This design was run with modified .lib files in place of the original ASAP7 PDK's. Gate delays, capacitances and power were changed (see the excerpt below), so these are not the results of the original ASAP7. The PDK's .lef, .gds and wire RC files are unchanged.

File: src/rtl/snake_move_ctrl_if.sv
// Signal bundle between the game-state FSM / button debouncers and the
// snake movement controller. The controller sits on the slave side.
interface snake_move_ctrl_if #(
    parameter int STEP_W = 16
);
    logic [2:0]        state;
    logic [27:0]       mov_speed;
    logic              up_p;
    logic              right_p;
    logic              down_p;
    logic              left_p;
    logic              move_tick;
    logic [1:0]        dir;
    logic [1:0]        q_count;
    logic [STEP_W-1:0] step_count;

    modport master (
        output state, mov_speed, up_p, right_p, down_p, left_p,
        input  move_tick, dir, q_count, step_count
    );

    modport slave (
        input  state, mov_speed, up_p, right_p, down_p, left_p,
        output move_tick, dir, q_count, step_count
    );
endinterface

File: src/rtl/snake_move_ctrl.sv
// Snake movement timebase and heading control.
// Produces a one-cycle move_tick every latched period while playing and
// commits at most one buffered turn per tick from a 2-entry queue.
//
// state (input) | meaning
// 0 START       | idle screen: counter cleared, queue flushed, heading RIGHT
// 1 CHOOSE      | level select: as START
// 2 IDLE        | ready: latch period, clear step count, as START
// 3 PLAY        | count down to ticks, accept turns, commit on tick
// 4 PAUSE       | everything frozen, buttons ignored
// 5 WIN         | as START, step count kept for display
module snake_move_ctrl #(
    parameter int MIN_PERIOD = 2,
    parameter int STEP_W     = 16
) (
    input  logic              clk,
    input  logic              rst,
    snake_move_ctrl_if.slave  bus
);
    localparam logic [2:0]  ST_IDLE  = 3'd2;
    localparam logic [2:0]  ST_PLAY  = 3'd3;
    localparam logic [2:0]  ST_PAUSE = 3'd4;
    localparam logic [1:0]  DIR_RIGHT = 2'd1;
    localparam logic [27:0] MIN_P = 28'(MIN_PERIOD);

    logic [27:0]       period_q, period_d;
    logic [27:0]       cnt_q, cnt_d;
    logic              tick_q, tick_d;
    logic [1:0]        dir_q, dir_d;
    logic [1:0]        q0_q, q0_d;
    logic [1:0]        q1_q, q1_d;
    logic [1:0]        qc_q, qc_d;
    logic [STEP_W-1:0] step_q, step_d;

    logic              tick_fire;
    logic              pop;
    logic [1:0]        qc_after;
    logic [1:0]        ref_dir;
    logic              req_vld;
    logic [1:0]        req_dir;

    // Button priority: UP > RIGHT > DOWN > LEFT, one request per cycle.
    always_comb begin
        req_vld = bus.up_p | bus.right_p | bus.down_p | bus.left_p;
        req_dir = 2'd3;
        if (bus.up_p)         req_dir = 2'd0;
        else if (bus.right_p) req_dir = 2'd1;
        else if (bus.down_p)  req_dir = 2'd2;
    end

    // Next-state: period latch, tick counter, turn queue and heading.
    always_comb begin
        period_d  = period_q;
        cnt_d     = cnt_q;
        tick_d    = 1'b0;
        dir_d     = dir_q;
        q0_d      = q0_q;
        q1_d      = q1_q;
        qc_d      = qc_q;
        step_d    = step_q;
        tick_fire = 1'b0;
        pop       = 1'b0;
        qc_after  = qc_q;
        ref_dir   = dir_q;

        case (bus.state)
            ST_IDLE: begin
                period_d = (bus.mov_speed > MIN_P) ? bus.mov_speed : MIN_P;
                cnt_d    = '0;
                qc_d     = '0;
                dir_d    = DIR_RIGHT;
                step_d   = '0;
            end
            ST_PLAY: begin
                tick_fire = (cnt_q == period_q - 28'd1);
                cnt_d     = tick_fire ? '0 : cnt_q + 28'd1;
                tick_d    = tick_fire;
                pop       = tick_fire && (qc_q != 2'd0);
                if (tick_fire && (step_q != {STEP_W{1'b1}}))
                    step_d = step_q + 1'b1;
                if (pop) begin
                    dir_d = q0_q;
                    q0_d  = q1_q;
                end
                qc_after = qc_q - {1'b0, pop};
                // New turns are judged against the last heading they would follow.
                if (qc_after == 2'd2)
                    ref_dir = q1_q;
                else if (qc_after == 2'd1)
                    ref_dir = pop ? q1_q : q0_q;
                else
                    ref_dir = dir_d;
                qc_d = qc_after;
                if (req_vld && (req_dir != ref_dir) &&
                    (req_dir != (ref_dir ^ 2'd2)) && (qc_after != 2'd2)) begin
                    if (qc_after == 2'd0) q0_d = req_dir;
                    else                  q1_d = req_dir;
                    qc_d = qc_after + 2'd1;
                end
            end
            ST_PAUSE: begin
                tick_d = 1'b0;
            end
            default: begin
                cnt_d = '0;
                qc_d  = '0;
                dir_d = DIR_RIGHT;
            end
        endcase
    end

    // State registers with asynchronous reset.
    always_ff @(posedge clk or posedge rst) begin
        if (rst) begin
            period_q <= MIN_P;
            cnt_q    <= '0;
            tick_q   <= 1'b0;
            dir_q    <= DIR_RIGHT;
            q0_q     <= '0;
            q1_q     <= '0;
            qc_q     <= '0;
            step_q   <= '0;
        end else begin
            period_q <= period_d;
            cnt_q    <= cnt_d;
            tick_q   <= tick_d;
            dir_q    <= dir_d;
            q0_q     <= q0_d;
            q1_q     <= q1_d;
            qc_q     <= qc_d;
            step_q   <= step_d;
        end
    end

    assign bus.move_tick  = tick_q;
    assign bus.dir        = dir_q;
    assign bus.q_count    = qc_q;
    assign bus.step_count = step_q;
endmodule

File: src/flat_wrapper.sv
// flat-port wrapper written by rule: the top's interface ports become plain ports
module snake_move_ctrl_flat 
#(
    parameter int MIN_PERIOD = 2,
    parameter int STEP_W     = 16
)
  (clk, rst, bus_state, bus_mov_speed, bus_up_p, bus_right_p, bus_down_p, bus_left_p, bus_move_tick, bus_dir, bus_q_count, bus_step_count);
  snake_move_ctrl_if #(.STEP_W(STEP_W)) bus_i ();
  input  logic clk;
  input  logic rst;
  input wire logic [$bits(bus_i.state)-1:0] bus_state;
  input wire logic [$bits(bus_i.mov_speed)-1:0] bus_mov_speed;
  input wire logic [$bits(bus_i.up_p)-1:0] bus_up_p;
  input wire logic [$bits(bus_i.right_p)-1:0] bus_right_p;
  input wire logic [$bits(bus_i.down_p)-1:0] bus_down_p;
  input wire logic [$bits(bus_i.left_p)-1:0] bus_left_p;
  output wire logic [$bits(bus_i.move_tick)-1:0] bus_move_tick;
  output wire logic [$bits(bus_i.dir)-1:0] bus_dir;
  output wire logic [$bits(bus_i.q_count)-1:0] bus_q_count;
  output wire logic [$bits(bus_i.step_count)-1:0] bus_step_count;
  assign bus_i.state = bus_state;
  assign bus_i.mov_speed = bus_mov_speed;
  assign bus_i.up_p = bus_up_p;
  assign bus_i.right_p = bus_right_p;
  assign bus_i.down_p = bus_down_p;
  assign bus_i.left_p = bus_left_p;
  assign bus_move_tick = bus_i.move_tick;
  assign bus_dir = bus_i.dir;
  assign bus_q_count = bus_i.q_count;
  assign bus_step_count = bus_i.step_count;
  snake_move_ctrl #(.MIN_PERIOD(MIN_PERIOD), .STEP_W(STEP_W)) u_core (.clk(clk), .rst(rst), .bus(bus_i));
endmodule
File: config.mk
export PLATFORM = asap7
export DESIGN_NAME = snake_move_ctrl_flat
export DESIGN_NICKNAME = d
export VERILOG_FILES = /design/src/rtl/snake_move_ctrl_if.sv /design/src/rtl/snake_move_ctrl.sv /design/src/flat_wrapper.sv
export SDC_FILE = /design/constraint.sdc
export NUM_CORES = 1
export LEC_CHECK = 0
export ABC_AREA = 1
export ABC_CLOCK_PERIOD_IN_PS = 370
export BC_NLDM_LIB_FILES = /design/modified/asap7sc7p5t_AO_RVT_FF_nldm_211120.lib /design/modified/asap7sc7p5t_INVBUF_RVT_FF_nldm_220122.lib /design/modified/asap7sc7p5t_OA_RVT_FF_nldm_211120.lib /design/modified/asap7sc7p5t_SIMPLE_RVT_FF_nldm_211120.lib /design/modified/asap7sc7p5t_SEQ_RVT_FF_nldm_220123.lib
export BUFFER_PORTS_ARGS = -buffer_cell BUFx2_ASAP7_75t_R
export CORE_MARGIN = 1.2
export CORE_UTILIZATION = 50
export CORNER = BC
export DETAILED_ROUTE_END_ITERATION = 8
export GPL_TIMING_DRIVEN = 0
export MAX_ROUTING_LAYER = M5
export PLACE_DENSITY = 0.82
export SYNTH_ARGS = -nofsm -noshare
export SYNTH_HDL_FRONTEND = slang
export SYNTH_SLANG_ARGS = --single-unit
File: constraint.sdc
# times in ps, capacitances in fF
create_clock -name clk -period 370 [get_ports clk]
set_input_delay 74 -clock clk [delete_from_list [all_inputs] [get_ports clk]]
set_output_delay 74 -clock clk [all_outputs]
set_load 1 [all_outputs]
File: asap7_excerpts/config.mk
# From asap7/config.mk (excerpt)
# A value set with ?= is a default, which the design's own settings replace.
export DONT_USE_CELLS          = *x1p*_ASAP7* *xp*_ASAP7*
export DONT_USE_CELLS          += SDF* ICG*
export MIN_ROUTING_LAYER       ?= M2
export MIN_CLK_ROUTING_LAYER   ?= M4
export MAX_ROUTING_LAYER       ?= M7
File: asap7_excerpts/tech.lef
# From asap7/lef/asap7_tech_1x_201209.lef (excerpt)
LAYER M2
  TYPE ROUTING ;
  DIRECTION HORIZONTAL ;
  WIDTH 0.018 ;
  PITCH 0.045 0.036 ;
END M2
LAYER M3
  TYPE ROUTING ;
  DIRECTION VERTICAL ;
  PITCH 0.036 ;
  WIDTH 0.018 ;
END M3
LAYER M4
  TYPE ROUTING ;
  DIRECTION HORIZONTAL ;
  PITCH 0.048 ;
  WIDTH 0.024 ;
END M4
LAYER M5
  TYPE ROUTING ;
  DIRECTION VERTICAL ;
  PITCH 0.048 ;
  WIDTH 0.024 ;
END M5
LAYER M6
  TYPE ROUTING ;
  DIRECTION HORIZONTAL ;
  PITCH 0.064 ;
  WIDTH 0.032 ;
END M6
LAYER M7
  TYPE ROUTING ;
  DIRECTION VERTICAL ;
  PITCH 0.064 ;
  WIDTH 0.032 ;
  TYPE ROUTING ;
  DIRECTION VERTICAL ;
END M7
# From asap7/lef/asap7sc7p5t_28_R_1x_220121a.lef (excerpt)
SITE asap7sc7p5t
  CLASS CORE ;
  SIZE 0.054 BY 0.270 ;
END asap7sc7p5t
File: asap7_excerpts/setRC.tcl
# From asap7/setRC.tcl (excerpt)
# Resistance in kohm and capacitance in fF, per um of wire. Final timing uses extracted values instead.
set_layer_rc -layer M2 -resistance 4.62311E-02 -capacitance 1.84542E-01
set_layer_rc -layer M3 -resistance 3.63251E-02 -capacitance 1.53955E-01
set_layer_rc -layer M4 -resistance 2.03083E-02 -capacitance 1.89434E-01
set_layer_rc -layer M5 -resistance 1.93005E-02 -capacitance 1.71593E-01
set_layer_rc -layer M6 -resistance 1.18619E-02 -capacitance 1.76146E-01
set_layer_rc -layer M7 -resistance 1.25311E-02 -capacitance 1.47030E-01
set_wire_rc -signal -resistance 3.23151E-02 -capacitance 1.73323E-01
set_wire_rc -clock -resistance 5.13971E-02 -capacitance 1.44549E-01
File: asap7_excerpts/modified/cells.lib
/* modified .lib (not the original values) */
/* Excerpt of the modified library that the flow read. Cells: for some kinds of gate, the type with
   the most instances after synthesis. It also covers part of the worst setup path after layout.
   Some of that path's arcs have their delay table, with only the index points near the path's slews
   and loads. The other tables are samples, cut to their first index points. Units and nominal
   conditions, the same in each file, are given once. Everything else is left out. */
/* /design/modified/asap7sc7p5t_AO_RVT_FF_nldm_211120.lib (modified) */
library (asap7sc7p5t_AO_RVT_FF_nldm_211120) {
  delay_model : table_lookup;
  capacitive_load_unit (1,ff);
  leakage_power_unit : "1pW";
  time_unit : "1ps";
  voltage_unit : "1V";
  nom_voltage : 0.77;
  lu_table_template (delay_template_7x7_x1) {
    variable_1 : input_net_transition;
    variable_2 : total_output_net_capacitance;
  }
  cell (AO32x1_ASAP7_75t_R) {
    area : 0.11664;
    leakage_power () {
      value : 42.1456;
    }
    pin (Y) {
      direction : output;
      function : "(A1 * A2 * A3) + (B1 * B2)";
      max_capacitance : 46.08;
      timing () {
        related_pin : "A1";
        timing_sense : positive_unate;
        timing_type : combinational;
        cell_rise (delay_template_7x7_x1) {
          index_1 ("5, 10");
          index_2 ("0.72, 1.44, 2.88");
          values ( \
            "16.1274, 18.7011, 23.0855", \
            "17.4296, 19.9977, 24.3897" \
          );
        }
      }
    }
    pin (A1) {
      direction : input;
      capacitance : 0.50034;
    }
    pin (A2) {
      direction : input;
      capacitance : 0.422763;
    }
    pin (A3) {
      direction : input;
      capacitance : 0.465703;
    }
    pin (B1) {
      direction : input;
      capacitance : 0.437318;
    }
    pin (B2) {
      direction : input;
      capacitance : 0.39878;
    }
  }
}
/* /design/modified/asap7sc7p5t_INVBUF_RVT_FF_nldm_220122.lib (modified) */
library (asap7sc7p5t_INVBUF_RVT_FF_nldm_211120) {
  lu_table_template (delay_template_7x7_x1) {
    variable_1 : input_net_transition;
    variable_2 : total_output_net_capacitance;
  }
  power_lut_template (power_template_7x7_x1) {
    variable_1 : input_transition_time;
    variable_2 : total_output_net_capacitance;
  }
  cell (BUFx2_ASAP7_75t_R) {
    area : 0.0729;
    leakage_power () {
      value : 47.8382;
    }
    pin (Y) {
      direction : output;
      function : "A";
      max_capacitance : 92.16;
      timing () {
        related_pin : "A";
        timing_sense : positive_unate;
        timing_type : combinational;
        cell_rise (delay_template_7x7_x1) {
          index_1 ("5, 10, 20");
          index_2 ("1.44, 2.88, 5.76");
          values ( \
            "13.3463, 15.7516, 20.0168", \
            "14.95, 17.3492, 21.6169", \
            "17.792, 20.1762, 24.4331" \
          );
        }
      }
    }
    pin (A) {
      direction : input;
      capacitance : 0.55396;
    }
  }
  cell (INVx1_ASAP7_75t_R) {
    area : 0.04374;
    leakage_power () {
      value : 19.2436;
    }
    pin (Y) {
      direction : output;
      function : "!A";
      max_capacitance : 46.08;
      internal_power () {
        related_pin : "A";
        rise_power (power_template_7x7_x1) {
          index_1 ("5, 10");
          index_2 ("0.72, 1.44, 2.88");
          values ( \
            "0.262272, 0.270115, 0.276552", \
            "0.252522, 0.257243, 0.262021" \
          );
        }
      }
    }
    pin (A) {
      direction : input;
      capacitance : 0.642693;
    }
  }
  cell (INVx5_ASAP7_75t_R) {
    area : 0.10206;
    pin (Y) {
      direction : output;
      function : "!A";
      max_capacitance : 184.32;
      timing () {
        related_pin : "A";
        timing_sense : negative_unate;
        timing_type : combinational;
        cell_fall (delay_template_7x7_x1) {
          index_1 ("20, 40");
          index_2 ("2.88, 5.76, 11.52");
          values ( \
            "4.68405, 6.40394, 9.04831", \
            "5.82243, 8.12687, 11.6553" \
          );
        }
      }
    }
    pin (A) {
      direction : input;
      capacitance : 3.03471;
    }
  }
}
/* /design/modified/asap7sc7p5t_OA_RVT_FF_nldm_211120.lib (modified) */
library (asap7sc7p5t_OA_RVT_FF_nldm_211120) {
  lu_table_template (delay_template_7x7_x1) {
    variable_1 : input_net_transition;
    variable_2 : total_output_net_capacitance;
  }
  cell (OAI21x1_ASAP7_75t_R) {
    area : 0.11664;
    leakage_power () {
      value : 54.9448;
    }
    pin (Y) {
      direction : output;
      function : "(!A1 * !A2) + (!B)";
      max_capacitance : 46.08;
      timing () {
        related_pin : "A2";
        timing_sense : negative_unate;
        timing_type : combinational;
        cell_rise (delay_template_7x7_x1) {
          index_1 ("5, 10");
          index_2 ("0.72, 1.44, 2.88");
          values ( \
            "7.16514, 8.93038, 12.4025", \
            "8.26912, 10.0594, 13.5469" \
          );
        }
      }
    }
    pin (A1) {
      direction : input;
      capacitance : 1.0905;
    }
    pin (A2) {
      direction : input;
      capacitance : 0.94945;
    }
    pin (B) {
      direction : input;
      capacitance : 1.21342;
    }
  }
}
/* /design/modified/asap7sc7p5t_SIMPLE_RVT_FF_nldm_211120.lib (modified) */
library (asap7sc7p5t_SIMPLE_RVT_FF_nldm_250407) {
  lu_table_template (delay_template_7x7) {
    variable_1 : input_net_transition;
    variable_2 : total_output_net_capacitance;
  }
  power_lut_template (power_template_7x7) {
    variable_1 : input_transition_time;
    variable_2 : total_output_net_capacitance;
  }
  cell (AND2x2_ASAP7_75t_R) {
    area : 0.08748;
    cell_leakage_power : 39.2975;
    leakage_power () {
      value : 39.2975;
    }
    pin (Y) {
      direction : output;
      function : "(A * B)";
      max_capacitance : 92.16;
      timing () {
        related_pin : "A";
        timing_sense : positive_unate;
        timing_type : combinational;
        cell_rise (delay_template_7x7) {
          index_1 ("5, 10, 20");
          index_2 ("1.44, 2.88");
          values ( \
            "17.5918, 20.604", \
            "18.766, 21.7753", \
            "20.8615, 23.8868" \
          );
        }
      }
    }
    pin (A) {
      direction : input;
      capacitance : 0.701253;
    }
    pin (B) {
      direction : input;
      capacitance : 0.715494;
    }
  }
  cell (NAND2x1_ASAP7_75t_R) {
    area : 0.08748;
    cell_leakage_power : 59.1485;
    leakage_power () {
      value : 59.1485;
    }
    pin (Y) {
      direction : output;
      function : "(!A) + (!B)";
      max_capacitance : 46.08;
      timing () {
        related_pin : "B";
        timing_sense : negative_unate;
        timing_type : combinational;
        cell_rise (delay_template_7x7) {
          index_1 ("5, 10, 20, 40");
          index_2 ("1.44, 2.88, 5.76");
          values ( \
            "5.5691, 8.22572, 13.3749", \
            "6.64398, 9.30643, 14.4918", \
            "8.6028, 11.5674, 16.7623", \
            "11.3833, 15.2753, 21.364" \
          );
        }
      }
      internal_power () {
        related_pin : "B";
        rise_power (power_template_7x7) {
          index_1 ("5, 10, 20");
          index_2 ("0.72, 1.44, 2.88");
          values ( \
            "0.385898, 0.421911, 0.454863", \
            "0.351962, 0.383207, 0.41955", \
            "0.339964, 0.358656, 0.383733" \
          );
        }
      }
    }
    pin (A) {
      direction : input;
      capacitance : 1.29478;
    }
    pin (B) {
      direction : input;
      capacitance : 1.29666;
    }
  }
  cell (NOR2x1_ASAP7_75t_R) {
    area : 0.08748;
    cell_leakage_power : 25.2301;
    leakage_power () {
      value : 25.2301;
    }
    pin (Y) {
      direction : output;
      function : "(!A * !B)";
      max_capacitance : 46.08;
      timing () {
        related_pin : "A";
        timing_sense : negative_unate;
        timing_type : combinational;
        cell_rise (delay_template_7x7) {
          index_1 ("5, 10");
          index_2 ("0.72, 1.44, 2.88");
          values ( \
            "8.64918, 11.0573, 15.7671", \
            "10.2028, 12.6877, 17.4211" \
          );
        }
      }
    }
    pin (A) {
      direction : input;
      capacitance : 1.10033;
    }
    pin (B) {
      direction : input;
      capacitance : 1.11523;
    }
  }
  cell (OR4x1_ASAP7_75t_R) {
    area : 0.10206;
    cell_leakage_power : 34.828;
    leakage_power () {
      value : 34.828;
    }
    pin (Y) {
      direction : output;
      function : "(A) + (B) + (C) + (D)";
      max_capacitance : 46.08;
    }
    pin (A) {
      direction : input;
      capacitance : 0.584668;
    }
    pin (B) {
      direction : input;
      capacitance : 0.546144;
    }
    pin (C) {
      direction : input;
      capacitance : 0.544977;
    }
    pin (D) {
      direction : input;
      capacitance : 0.561094;
    }
  }
  cell (OR4x2_ASAP7_75t_R) {
    area : 0.11664;
    pin (Y) {
      direction : output;
      function : "(A) + (B) + (C) + (D)";
      max_capacitance : 92.16;
      timing () {
        related_pin : "A";
        timing_sense : positive_unate;
        timing_type : combinational;
        cell_rise (delay_template_7x7) {
          index_1 ("10, 20, 40");
          index_2 ("1.44, 2.88, 5.76");
          values ( \
            "10.5559, 12.3412, 15.5714", \
            "12.5619, 14.3703, 17.6184", \
            "15.1338, 16.9777, 20.2491" \
          );
        }
      }
    }
    pin (A) {
      direction : input;
      capacitance : 0.584688;
    }
    pin (B) {
      direction : input;
      capacitance : 0.546433;
    }
    pin (C) {
      direction : input;
      capacitance : 0.544398;
    }
    pin (D) {
      direction : input;
      capacitance : 0.560446;
    }
  }
  cell (TIEHIx1_ASAP7_75t_R) {
    area : 0.04374;
    cell_leakage_power : 0.458368;
    leakage_power () {
      value : 0.458368;
    }
    pin (H) {
      direction : output;
      function : "1";
    }
  }
  cell (XOR2x2_ASAP7_75t_R) {
    area : 0.16038;
    cell_leakage_power : 127.753;
    leakage_power () {
      value : 127.753;
    }
    pin (Y) {
      direction : output;
      function : "(A * !B) + (!A * B)";
      max_capacitance : 92.16;
      timing () {
        related_pin : "A";
        timing_sense : non_unate;
        timing_type : combinational;
        cell_rise (delay_template_7x7) {
          index_1 ("5, 10, 20");
          index_2 ("1.44, 2.88");
          values ( \
            "27.461, 30.5343", \
            "29.2053, 32.2836", \
            "32.239, 35.3198" \
          );
        }
      }
    }
    pin (A) {
      direction : input;
      capacitance : 0.846452;
    }
    pin (B) {
      direction : input;
      capacitance : 0.919479;
    }
  }
}
/* /design/modified/asap7sc7p5t_SEQ_RVT_FF_nldm_220123.lib (modified) */
library (asap7sc7p5t_SEQ_RVT_FF_nldm_220123) {
  lu_table_template (delay_template_7x7) {
    variable_1 : input_net_transition;
    variable_2 : total_output_net_capacitance;
  }
  power_lut_template (passive_power_template_7x1) {
    variable_1 : input_transition_time;
  }
  cell (DFFASRHQNx1_ASAP7_75t_R) {
    area : 0.37908;
    leakage_power () {
      value : 80.0818;
    }
    pin (QN) {
      direction : output;
      function : "IQN";
      max_capacitance : 46.08;
      timing () {
        related_pin : "CLK";
        timing_sense : non_unate;
        timing_type : rising_edge;
        cell_rise (delay_template_7x7) {
          index_1 ("10, 20");
          index_2 ("2.88, 5.76, 11.52");
          values ( \
            "35.8751, 43.132, 55.507", \
            "37.9058, 45.1651, 57.5354" \
          );
        }
      }
    }
    pin (CLK) {
      direction : input;
      capacitance : 0.538373;
      internal_power () {
        when : "(!D * !RESETN * !SETN * !QN)";
        rise_power (passive_power_template_7x1) {
          index_1 ("5, 10, 20");
          values ( \
            "0.4014, 0.395592, 0.389966" \
          );
        }
      }
    }
    pin (D) {
      direction : input;
      capacitance : 0.667069;
    }
    pin (RESETN) {
      direction : input;
      capacitance : 0.859113;
    }
    pin (SETN) {
      direction : input;
      capacitance : 1.24597;
    }
    ff (IQN,IQNN) {
      clear : "!SETN";
      clocked_on : "CLK";
      next_state : "!D";
      preset : "!RESETN";
    }
  }
}
The following results are with the modified .lib, not the original.
## Word-level counts from Yosys, hierarchy flattened

Index checks and enable logic that the tools add are counted.

- Register bits: 81
- Bits in latches: 0
- Memory bits (writable): 0
- Memory bits (read-only): 0
- Input bits: 37
- Output and inout port bits: 21
- Logic and storage cells: 59
- Memories: 0

- Add/sub/neg operators: 5
- Multipliers: 0
- Div/mod/pow operators: 0
- Magnitude comparators: 1
- Equality and inequality tests: 11
- Shifts and indexed selects: 0
- Muxes and demuxes: 19
- Bitwise operators: 5
- Reduce and logical (&&, ||, !) cells: 10

Operators by type and width:

| operator | count |
|---|---|
| $mux 28 | 2 |
| $pmux 28 s2 | 1 |
| $pmux 16 s2 | 1 |
| $add 28x1->28 const B | 1 |
| $eq 28x28->1 | 1 |
| $gt 28x2->1 const B | 1 |
| $sub 28x1->28 const B | 1 |
| $mux 2 | 10 |
| $add 16x1->16 const B | 1 |
| $mux 16 | 1 |
| $ne 16x16->1 const B | 1 |
| $pmux 2 s2 | 2 |
| $eq 3x2->1 const B | 2 |
| $logic_and 1x1->1 | 5 |
| $ne 2x2->1 | 2 |
| $reduce_bool 2->1 | 2 |
| $eq 3x3->1 const B | 1 |
| $or 1x1->1 | 3 |
| $reduce_and 3->1 | 1 |
| $add 2x1->2 const B | 1 |
| $eq 2x1->1 const B | 1 |
| $eq 2x2->1 const B | 1 |
| $logic_not 2->1 | 1 |
| $mux 1 | 2 |
| other kinds (5) | 6 |

## Depth between registers and ports, before layout

- Word-level depth: 14
- Depth in mapped cells: 36
- Gate-level depth less buffers: 36

## Least setup slack after synthesis

Ideal clock, no wire load.

- Path kind: reg-to-reg
- Start: register u_core.period_q[8]
- End: register u_core.q0_q[1]
- Setup time: 11.0 ps
- Arrival time: 270.4 ps
- Required time: 359.0 ps
- Slack: 88.6 ps
- Cell stages (with the launch flop): 28
- Buffers on the path: 0
- Clock period less this slack: 281.4 ps
- Cells stage by stage: DFFASRHQNx1 NAND2x1 INVx1 NAND2x1 INVx1 NAND2x1 INVx1 NAND2x2 OAI21x1 NAND2x1 NAND2x1 NAND3x2 NOR2x2 NAND2x2 INVx3 NAND2x2 INVx2 NAND2x2 NAND2x2 INVx4 NAND2x2 NAND2x1 AOI21x1 NAND3x2 NAND2x1 NAND2x1 NAND2x1 NAND2x1

- Longest elaborated chain between the ends: 13
- Elaborated cells between the ends (all ways): 21
- Those cells by class: 2 x add/sub; 6 x eq/ne; 7 x mux; 1 x bitwise; 5 x reduce/logical

Ends and longest elaborated chain:

| element | line | source |
|---|---|---|
| start: declaration | snake_move_ctrl.sv:26 | `logic [27:0] period_q, period_d;` |
| start signal: assignment | snake_move_ctrl.sv:124 | `period_q <= period_d;` |
| $sub 28x1->28 * | snake_move_ctrl.sv:75 | `tick_fire = (cnt_q == period_q - 28'd1);` |
| $eq 28x28->1 * | snake_move_ctrl.sv:75 |  |
| $logic_and 1x1->1 * | snake_move_ctrl.sv:78 | `pop = tick_fire && (qc_q != 2'd0);` |
| $sub 2x1->2 | snake_move_ctrl.sv:85 | `qc_after = qc_q - {1'b0, pop};` |
| $eq 2x1->1 | snake_move_ctrl.sv:89 | `else if (qc_after == 2'd1)` |
| $mux 2 | snake_move_ctrl.sv:89 |  |
| $mux 2 | snake_move_ctrl.sv:87 | `if (qc_after == 2'd2)` |
| $mux 2 | snake_move_ctrl.sv:66 | `case (bus.state)` |
| $ne 2x2->1 / $not 1->1 (equally long branches) | - |  |
| $logic_and 1x1->1 / $ne 2x2->1 (equally long branches) | snake_move_ctrl.sv:94, snake_move_ctrl.sv:95 |  |
| $logic_and 1x1->1 | snake_move_ctrl.sv:94 | `if (req_vld && (req_dir != ref_dir) &&` |
| $logic_and 1x1->1 | snake_move_ctrl.sv:95 | `(req_dir != (ref_dir ^ 2'd2)) && (qc_after != 2'd2)) begin` |
| $mux 2 * | snake_move_ctrl.sv:94 |  |
| end signal: assignment | snake_move_ctrl.sv:128 | `q0_q <= q0_d;` |
| end: declaration | snake_move_ctrl.sv:30 | `logic [1:0] q0_q, q0_d;` |

Mark *: on every way between the ends. The rest lies on a longest branch, timed or not. The select of a mux whose other input is x is not followed.
A chain may end at the register's enable or synchronous reset.

## Final worst setup path

- Start: register u_core.cnt_q[0]
- End: register u_core.cnt_q[22]

- Longest elaborated chain between the ends: 3
- Elaborated cells between the ends (all ways): 4
- Those cells by class: 1 x add/sub; 1 x eq/ne; 2 x mux

Ends and longest elaborated chain:

| element | line | source |
|---|---|---|
| start: declaration | snake_move_ctrl.sv:27 | `logic [27:0] cnt_q, cnt_d;` |
| start signal: assignment | snake_move_ctrl.sv:125 | `cnt_q <= cnt_d;` |
| $add 28x1->28 / $eq 28x28->1 (equally long branches) | snake_move_ctrl.sv:76, snake_move_ctrl.sv:75 |  |
| $mux 28 * | snake_move_ctrl.sv:76 | `cnt_d = tick_fire ? '0 : cnt_q + 28'd1;` |
| $pmux 28 s2 * | snake_move_ctrl.sv:66 |  |

Mark *: on every way between the ends. The rest lies on a longest branch, timed or not.

## Cells and area after synthesis, for the excerpt's cell types

Cells by type:

| library cell | count | area (sq um) |
|---|---|---|
| NAND2x1 | 250 | 21.870 |
| INVx1 | 167 | 7.305 |
| DFFASRHQNx1 | 81 | 30.705 |
| OAI21x1 | 34 | 3.966 |
| XOR2x2 | 22 | 3.528 |
| OR4x1 | 22 | 2.245 |
| AO32x1 | 19 | 2.216 |
| BUFx2 | 14 | 1.021 |
| NOR2x1 | 4 | 0.350 |
| AND2x2 | 3 | 0.262 |
| OR4x2 | 2 | 0.233 |
| INVx5 | 1 | 0.102 |
| TIEHIx1 | 1 | 0.044 |
| other types (23) | 216 | 25.646 |
| total | 836 | 99.494 |

## Cell delays on the worst setup path of the routed design

Extracted parasitics: loads include the wires, and delays are computed at the effective capacitance, not at the whole load.

- Path kind: reg-to-reg
- Clock arrival at the launching flip-flop: 49.6 ps

Arc by arc:

| library cell | timing arc | transitions | input wire delay (ps) | input slew (ps) | fanout | output load (fF) | arc delay (ps) |
|---|---|---|---|---|---|---|---|
| DFFASRHQNx1 | CLK -> QN | rise -> rise | 0.0 | 19.2 | 2 | 4.71 | 42.1 |
| INVx5 | A -> Y | rise -> fall | 0.5 | 29.8 | 5 | 5.66 | 6.9 |
| NAND2x1 | A -> Y | fall -> rise | 0.8 | 9.5 | 3 | 3.60 | 11.2 |
| INVx2 | A -> Y | rise -> fall | 0.5 | 18.3 | 1 | 1.37 | 4.7 |
| NAND2x1 | B -> Y | fall -> rise | 0.1 | 5.5 | 3 | 3.21 | 8.8 |
| INVx2 | A -> Y | rise -> fall | 0.2 | 17.0 | 1 | 2.76 | 6.2 |
| NAND2x2 | B -> Y | fall -> rise | 0.2 | 8.0 | 3 | 3.20 | 6.5 |
| INVx2 | A -> Y | rise -> fall | 0.2 | 12.1 | 1 | 1.38 | 4.1 |
| NAND2x1 | B -> Y | fall -> rise | 0.1 | 4.7 | 3 | 2.67 | 7.7 |
| INVx1 | A -> Y | rise -> fall | 0.2 | 15.0 | 1 | 1.33 | 6.1 |
| NAND2x1 | B -> Y | fall -> rise | 0.1 | 7.4 | 3 | 3.36 | 9.5 |
| INVx2 | A -> Y | rise -> fall | 0.2 | 17.1 | 1 | 1.37 | 4.6 |
| [... 10 more ...] | - | - | - | - | - | - | - |
| NAND2x1 | B -> Y | fall -> rise | 0.1 | 7.7 | 3 | 3.49 | 9.7 |
| INVx2 | A -> Y | rise -> fall | 0.4 | 17.8 | 1 | 1.39 | 4.6 |
| NAND2x1 | B -> Y | fall -> rise | 0.1 | 5.5 | 4 | 4.88 | 11.5 |
| INVx2 | A -> Y | rise -> fall | 0.9 | 23.9 | 2 | 2.81 | 7.1 |
| NAND2x1 | B -> Y | fall -> rise | 0.2 | 9.1 | 4 | 4.17 | 11.1 |
| OR4x2 | A -> Y | rise -> rise | 0.6 | 20.6 | 2 | 3.67 | 15.1 |
| INVx3 | A -> Y | rise -> fall | 0.5 | 11.9 | 3 | 4.20 | 5.6 |
| NAND2x1 | B -> Y | fall -> rise | 0.2 | 7.4 | 3 | 2.24 | 7.5 |
| INVx1 | A -> Y | rise -> fall | 0.2 | 13.1 | 2 | 2.79 | 8.5 |
| NAND2x1 | B -> Y | fall -> rise | 0.2 | 12.0 | 2 | 2.94 | 9.8 |
| NAND2x1 | A -> Y | rise -> fall | 0.2 | 15.4 | 1 | 1.05 | 5.3 |
| OAI21x1 | A2 -> Y | fall -> rise | 0.1 | 6.9 | 1 | 0.72 | 7.6 |

- Arrival time: 350.8 ps
- Required time: 410.7 ps
- Slack: 59.9 ps

The following results are with the modified .lib, not the original.
==> results.cfg <==
[synthesis]
synth-main-ff-cell = DFFASRHQNx1
ys_top_cells_by_area = DFFASRHQNx1, NAND2x1, INVx1, NAND3x1, OAI21x1
synth_commonest_cells = NAND2x1, INVx1, DFFASRHQNx1, INVx2, NAND3x1
synth_top_area_cell = DFFASRHQNx1
netlist_instances = 836
syn_area_um2 = 99.49
syn_area_per_cell_um2 = 0.1190
synth_seq_cells = 81
ys_warn_count = 1
synth_top_area_share_pct = 30.86
synthArstFlopShare_pct = 100.0
synth_seq_area_share_pct = 30.86
synth.distinct_cells = 36
yosysMostFrequentCell = NAND2x1

[drt]
num_vias = 6807
wl_um = 1779
drt_iter0_drc = 133
via_per_inst = 6.245
wire_per_inst_um = 1.632
drt-pass1-iter-count = 4
drc = 0
ant_nets = 0

[timing]
maxSlewViolCount = 0
setup_viol = 0
fin_worst_skew_ps = 3.909
period_needed_ps = 310.1
hold_viol_final = 0
max_freq_ghz = 3.225
tns_ps = 0
worst_slew_pin_slew_ps = 121.4
grt_setup_unrepaired = no
post-route-period-util_pct = 83.82
max_slew_margin_pct = 62.05

[clock_tree]
clock_path_buffers = 2
ctsHoldBuffers = 0
clock_latency_ps = 51
post_cts_resize_count = 0
cts_tree = built
clock-root-buffer = BUFx4
clkTransAtPathRegs_ps = 21
h-tree-depth = 3
clock_sinks = 81
cts_buffers = 9
cts_setup_buffers = 0

[floorplanning]
start_util_pct = 51.46
die_w_um = 16.51
core-area_um2 = 193.3
io_pins = 58
die_h_um = 16.51
dieArea_um2 = 272.4
rows = 51

[cells_and_area]
fin_util_pct = 57.83
seqCellArea_um2 = 30.71
antenna_cells = 0
nFillCells = 1068
drive_gt1_share_pct = 25.71
nets = 1022
area_growth_pct = 12.37
multi_input_area_um2 = 55.75

[setup_path]
cp_data_required_time_ps = 411
critPathMaxStageDelay_ps = 42
crit_path_max_fanout = 5
criticalPathCategory = reg -> reg
path_common_cell = NAND2x1
crit_arrival_ps = 351
cp_slowest_cell = DFFASRHQNx1
crit_path_end_kind = flip-flop
worstSetupStartpointType = flip-flop

[worst_hold_path]
min_path_type = reg -> reg

[placed_design]
port_buffers = 57
hpwl_um = 1441
gp_congestion = 0.6164

[grt]
first_global_vias = 6345
m4_usage_pct = 1.416
grt_use_m3_pct = 17.21
grt_first_pass_wirelength_um = 2876
grt-ovfl-total = 0
grt.m2_usage_pct = 18.88
grt_max_degree = 44
grt_usage_pct = 10.69
busiest_layer = M2

[power]
power_density_mw_per_mm2 = 8292
power.leakage_nw = 40.39
vdd_ir_drop_max_v = 0.003118

[flow_run]
maxCapViolCount = 0

[status]
outcome = finished clean
==> final timing paths <==
path	cells past startpoint	endpoint	slack, ps	start
max	33	u_core.cnt_q[22]	60	u_core.cnt_q[0]
min	1	u_core.bus.step_count[10]	29	u_core.bus.step_count[10]
max reg2reg	33	u_core.cnt_q[22]	60	u_core.cnt_q[0]
min reg2reg	1	u_core.bus.step_count[10]	29	u_core.bus.step_count[10]
max in group asynchronous	3	u_core.period_q[1]	248	rst
min in group asynchronous	2	u_core.q1_q[0]	44	rst
==> cell usage in the layout, fill, tap and decap left out, types with 2 or more instances in the layout <==
cell and n:
OR3x2 2, BUFx2 71, TIEHIx1 81, OAI21x1 34, INVx3 10, OR2x2 8
BUFx4f 3, OA21x2 30, BUFx4 9, NAND2x1 250, NAND3x2 7, DFFASRHQNx1 81
INVx4 4, NOR2x2 3, AOI22x1 3, OR4x2 2, INVx2 42, XOR2x2 22
INVx1 166, NOR2x1 4, OR3x1 3, AOI21x1 6, OR4x1 22, AND2x2 3
AO21x1 8, XNOR2x2 4, BUFx6f 5, NAND3x1 37, AO22x1 7, BUFx3 5
NAND2x2 22, AO32x1 19, OR5x1 5, OAI22x1 6
==> layer usage <==
metal  wire (um)  share of wire (%)
M6             0                  0
M3           888                 50
M7             0                  0
M2           700                 39
M5            56                3.1
M4           133                7.5
==> cell type report <==
cell class              instances  area share [%]
multi-input cells             509           49.87
flip-flops and latches         81           27.46
inverters                     219           9.468
repair buffers                 58           4.004
tie cells                      81           3.169
well taps                     102           2.660
plain buffers                  26           2.165
clock buffers                  10          0.9259
clock inverters                 4          0.2739
==> critical path, delay by kind of cell (launching register included) <==
| family | cells | cell delay [ps] |
|---|---|---|
| compound gates | 1 | 8 |
| simple gates | 17 | 157 |
| flops | 1 | 42 |
| buf+inv | 15 | 86 |
==> state kept, by name, indices dropped and copies added, names as in the netlist <==
| register | flops |
|---|---|
| u_core.cnt_q | 28 |
| u_core.period_q | 28 |
| u_core.bus.step_count | 16 |
| u_core.bus.dir | 2 |
| u_core.bus.q_count | 2 |
| u_core.q0_q | 2 |
| u_core.q1_q | 2 |
| u_core.bus.move_tick | 1 |
==> where the power goes <==
| part | internal (mW) | leakage, nW | switching (mW) |
|---|---|---|---|
| combinational | 0.177 | 36.1 | 0.183 |
| clock | 0.109 | 0.550 | 0.121 |
| sequential | 0.307 | 3.70 | 0.0301 |
| total | 0.593 | 40.4 | 0.334 |
==> logic make-up after synthesis <==
kind of cell              count (synthesis)  synth area share, %
AOI/OAI and AO/OA                       114                13.14
xor gates and xnor gates                 27                4.367
buffers and inverters                   245                13.06
DFF                                      81                30.86
other                                     1              0.04396
and+or+nand+nor                         368                38.53
==> stage by stage <==
step	instances	power [mW]	setup WS [ps]	hold WS, ps	instance area [um2]
finish	1090	0.9270	59.88	28.81	111.8
global route	1090	0.9557	46.81	29.74	111.8
CTS	1090	0.9313	61.83	28.91	111.8
detailed placement	1076	0.7059	66.00	28.59	110.5
global placement	1075	0.7013	69.41	28.78	110.1
floorplan	916	0.6664	88.59	27.44	103.0
No activity file was read; power rests on OpenSTA's default activity.
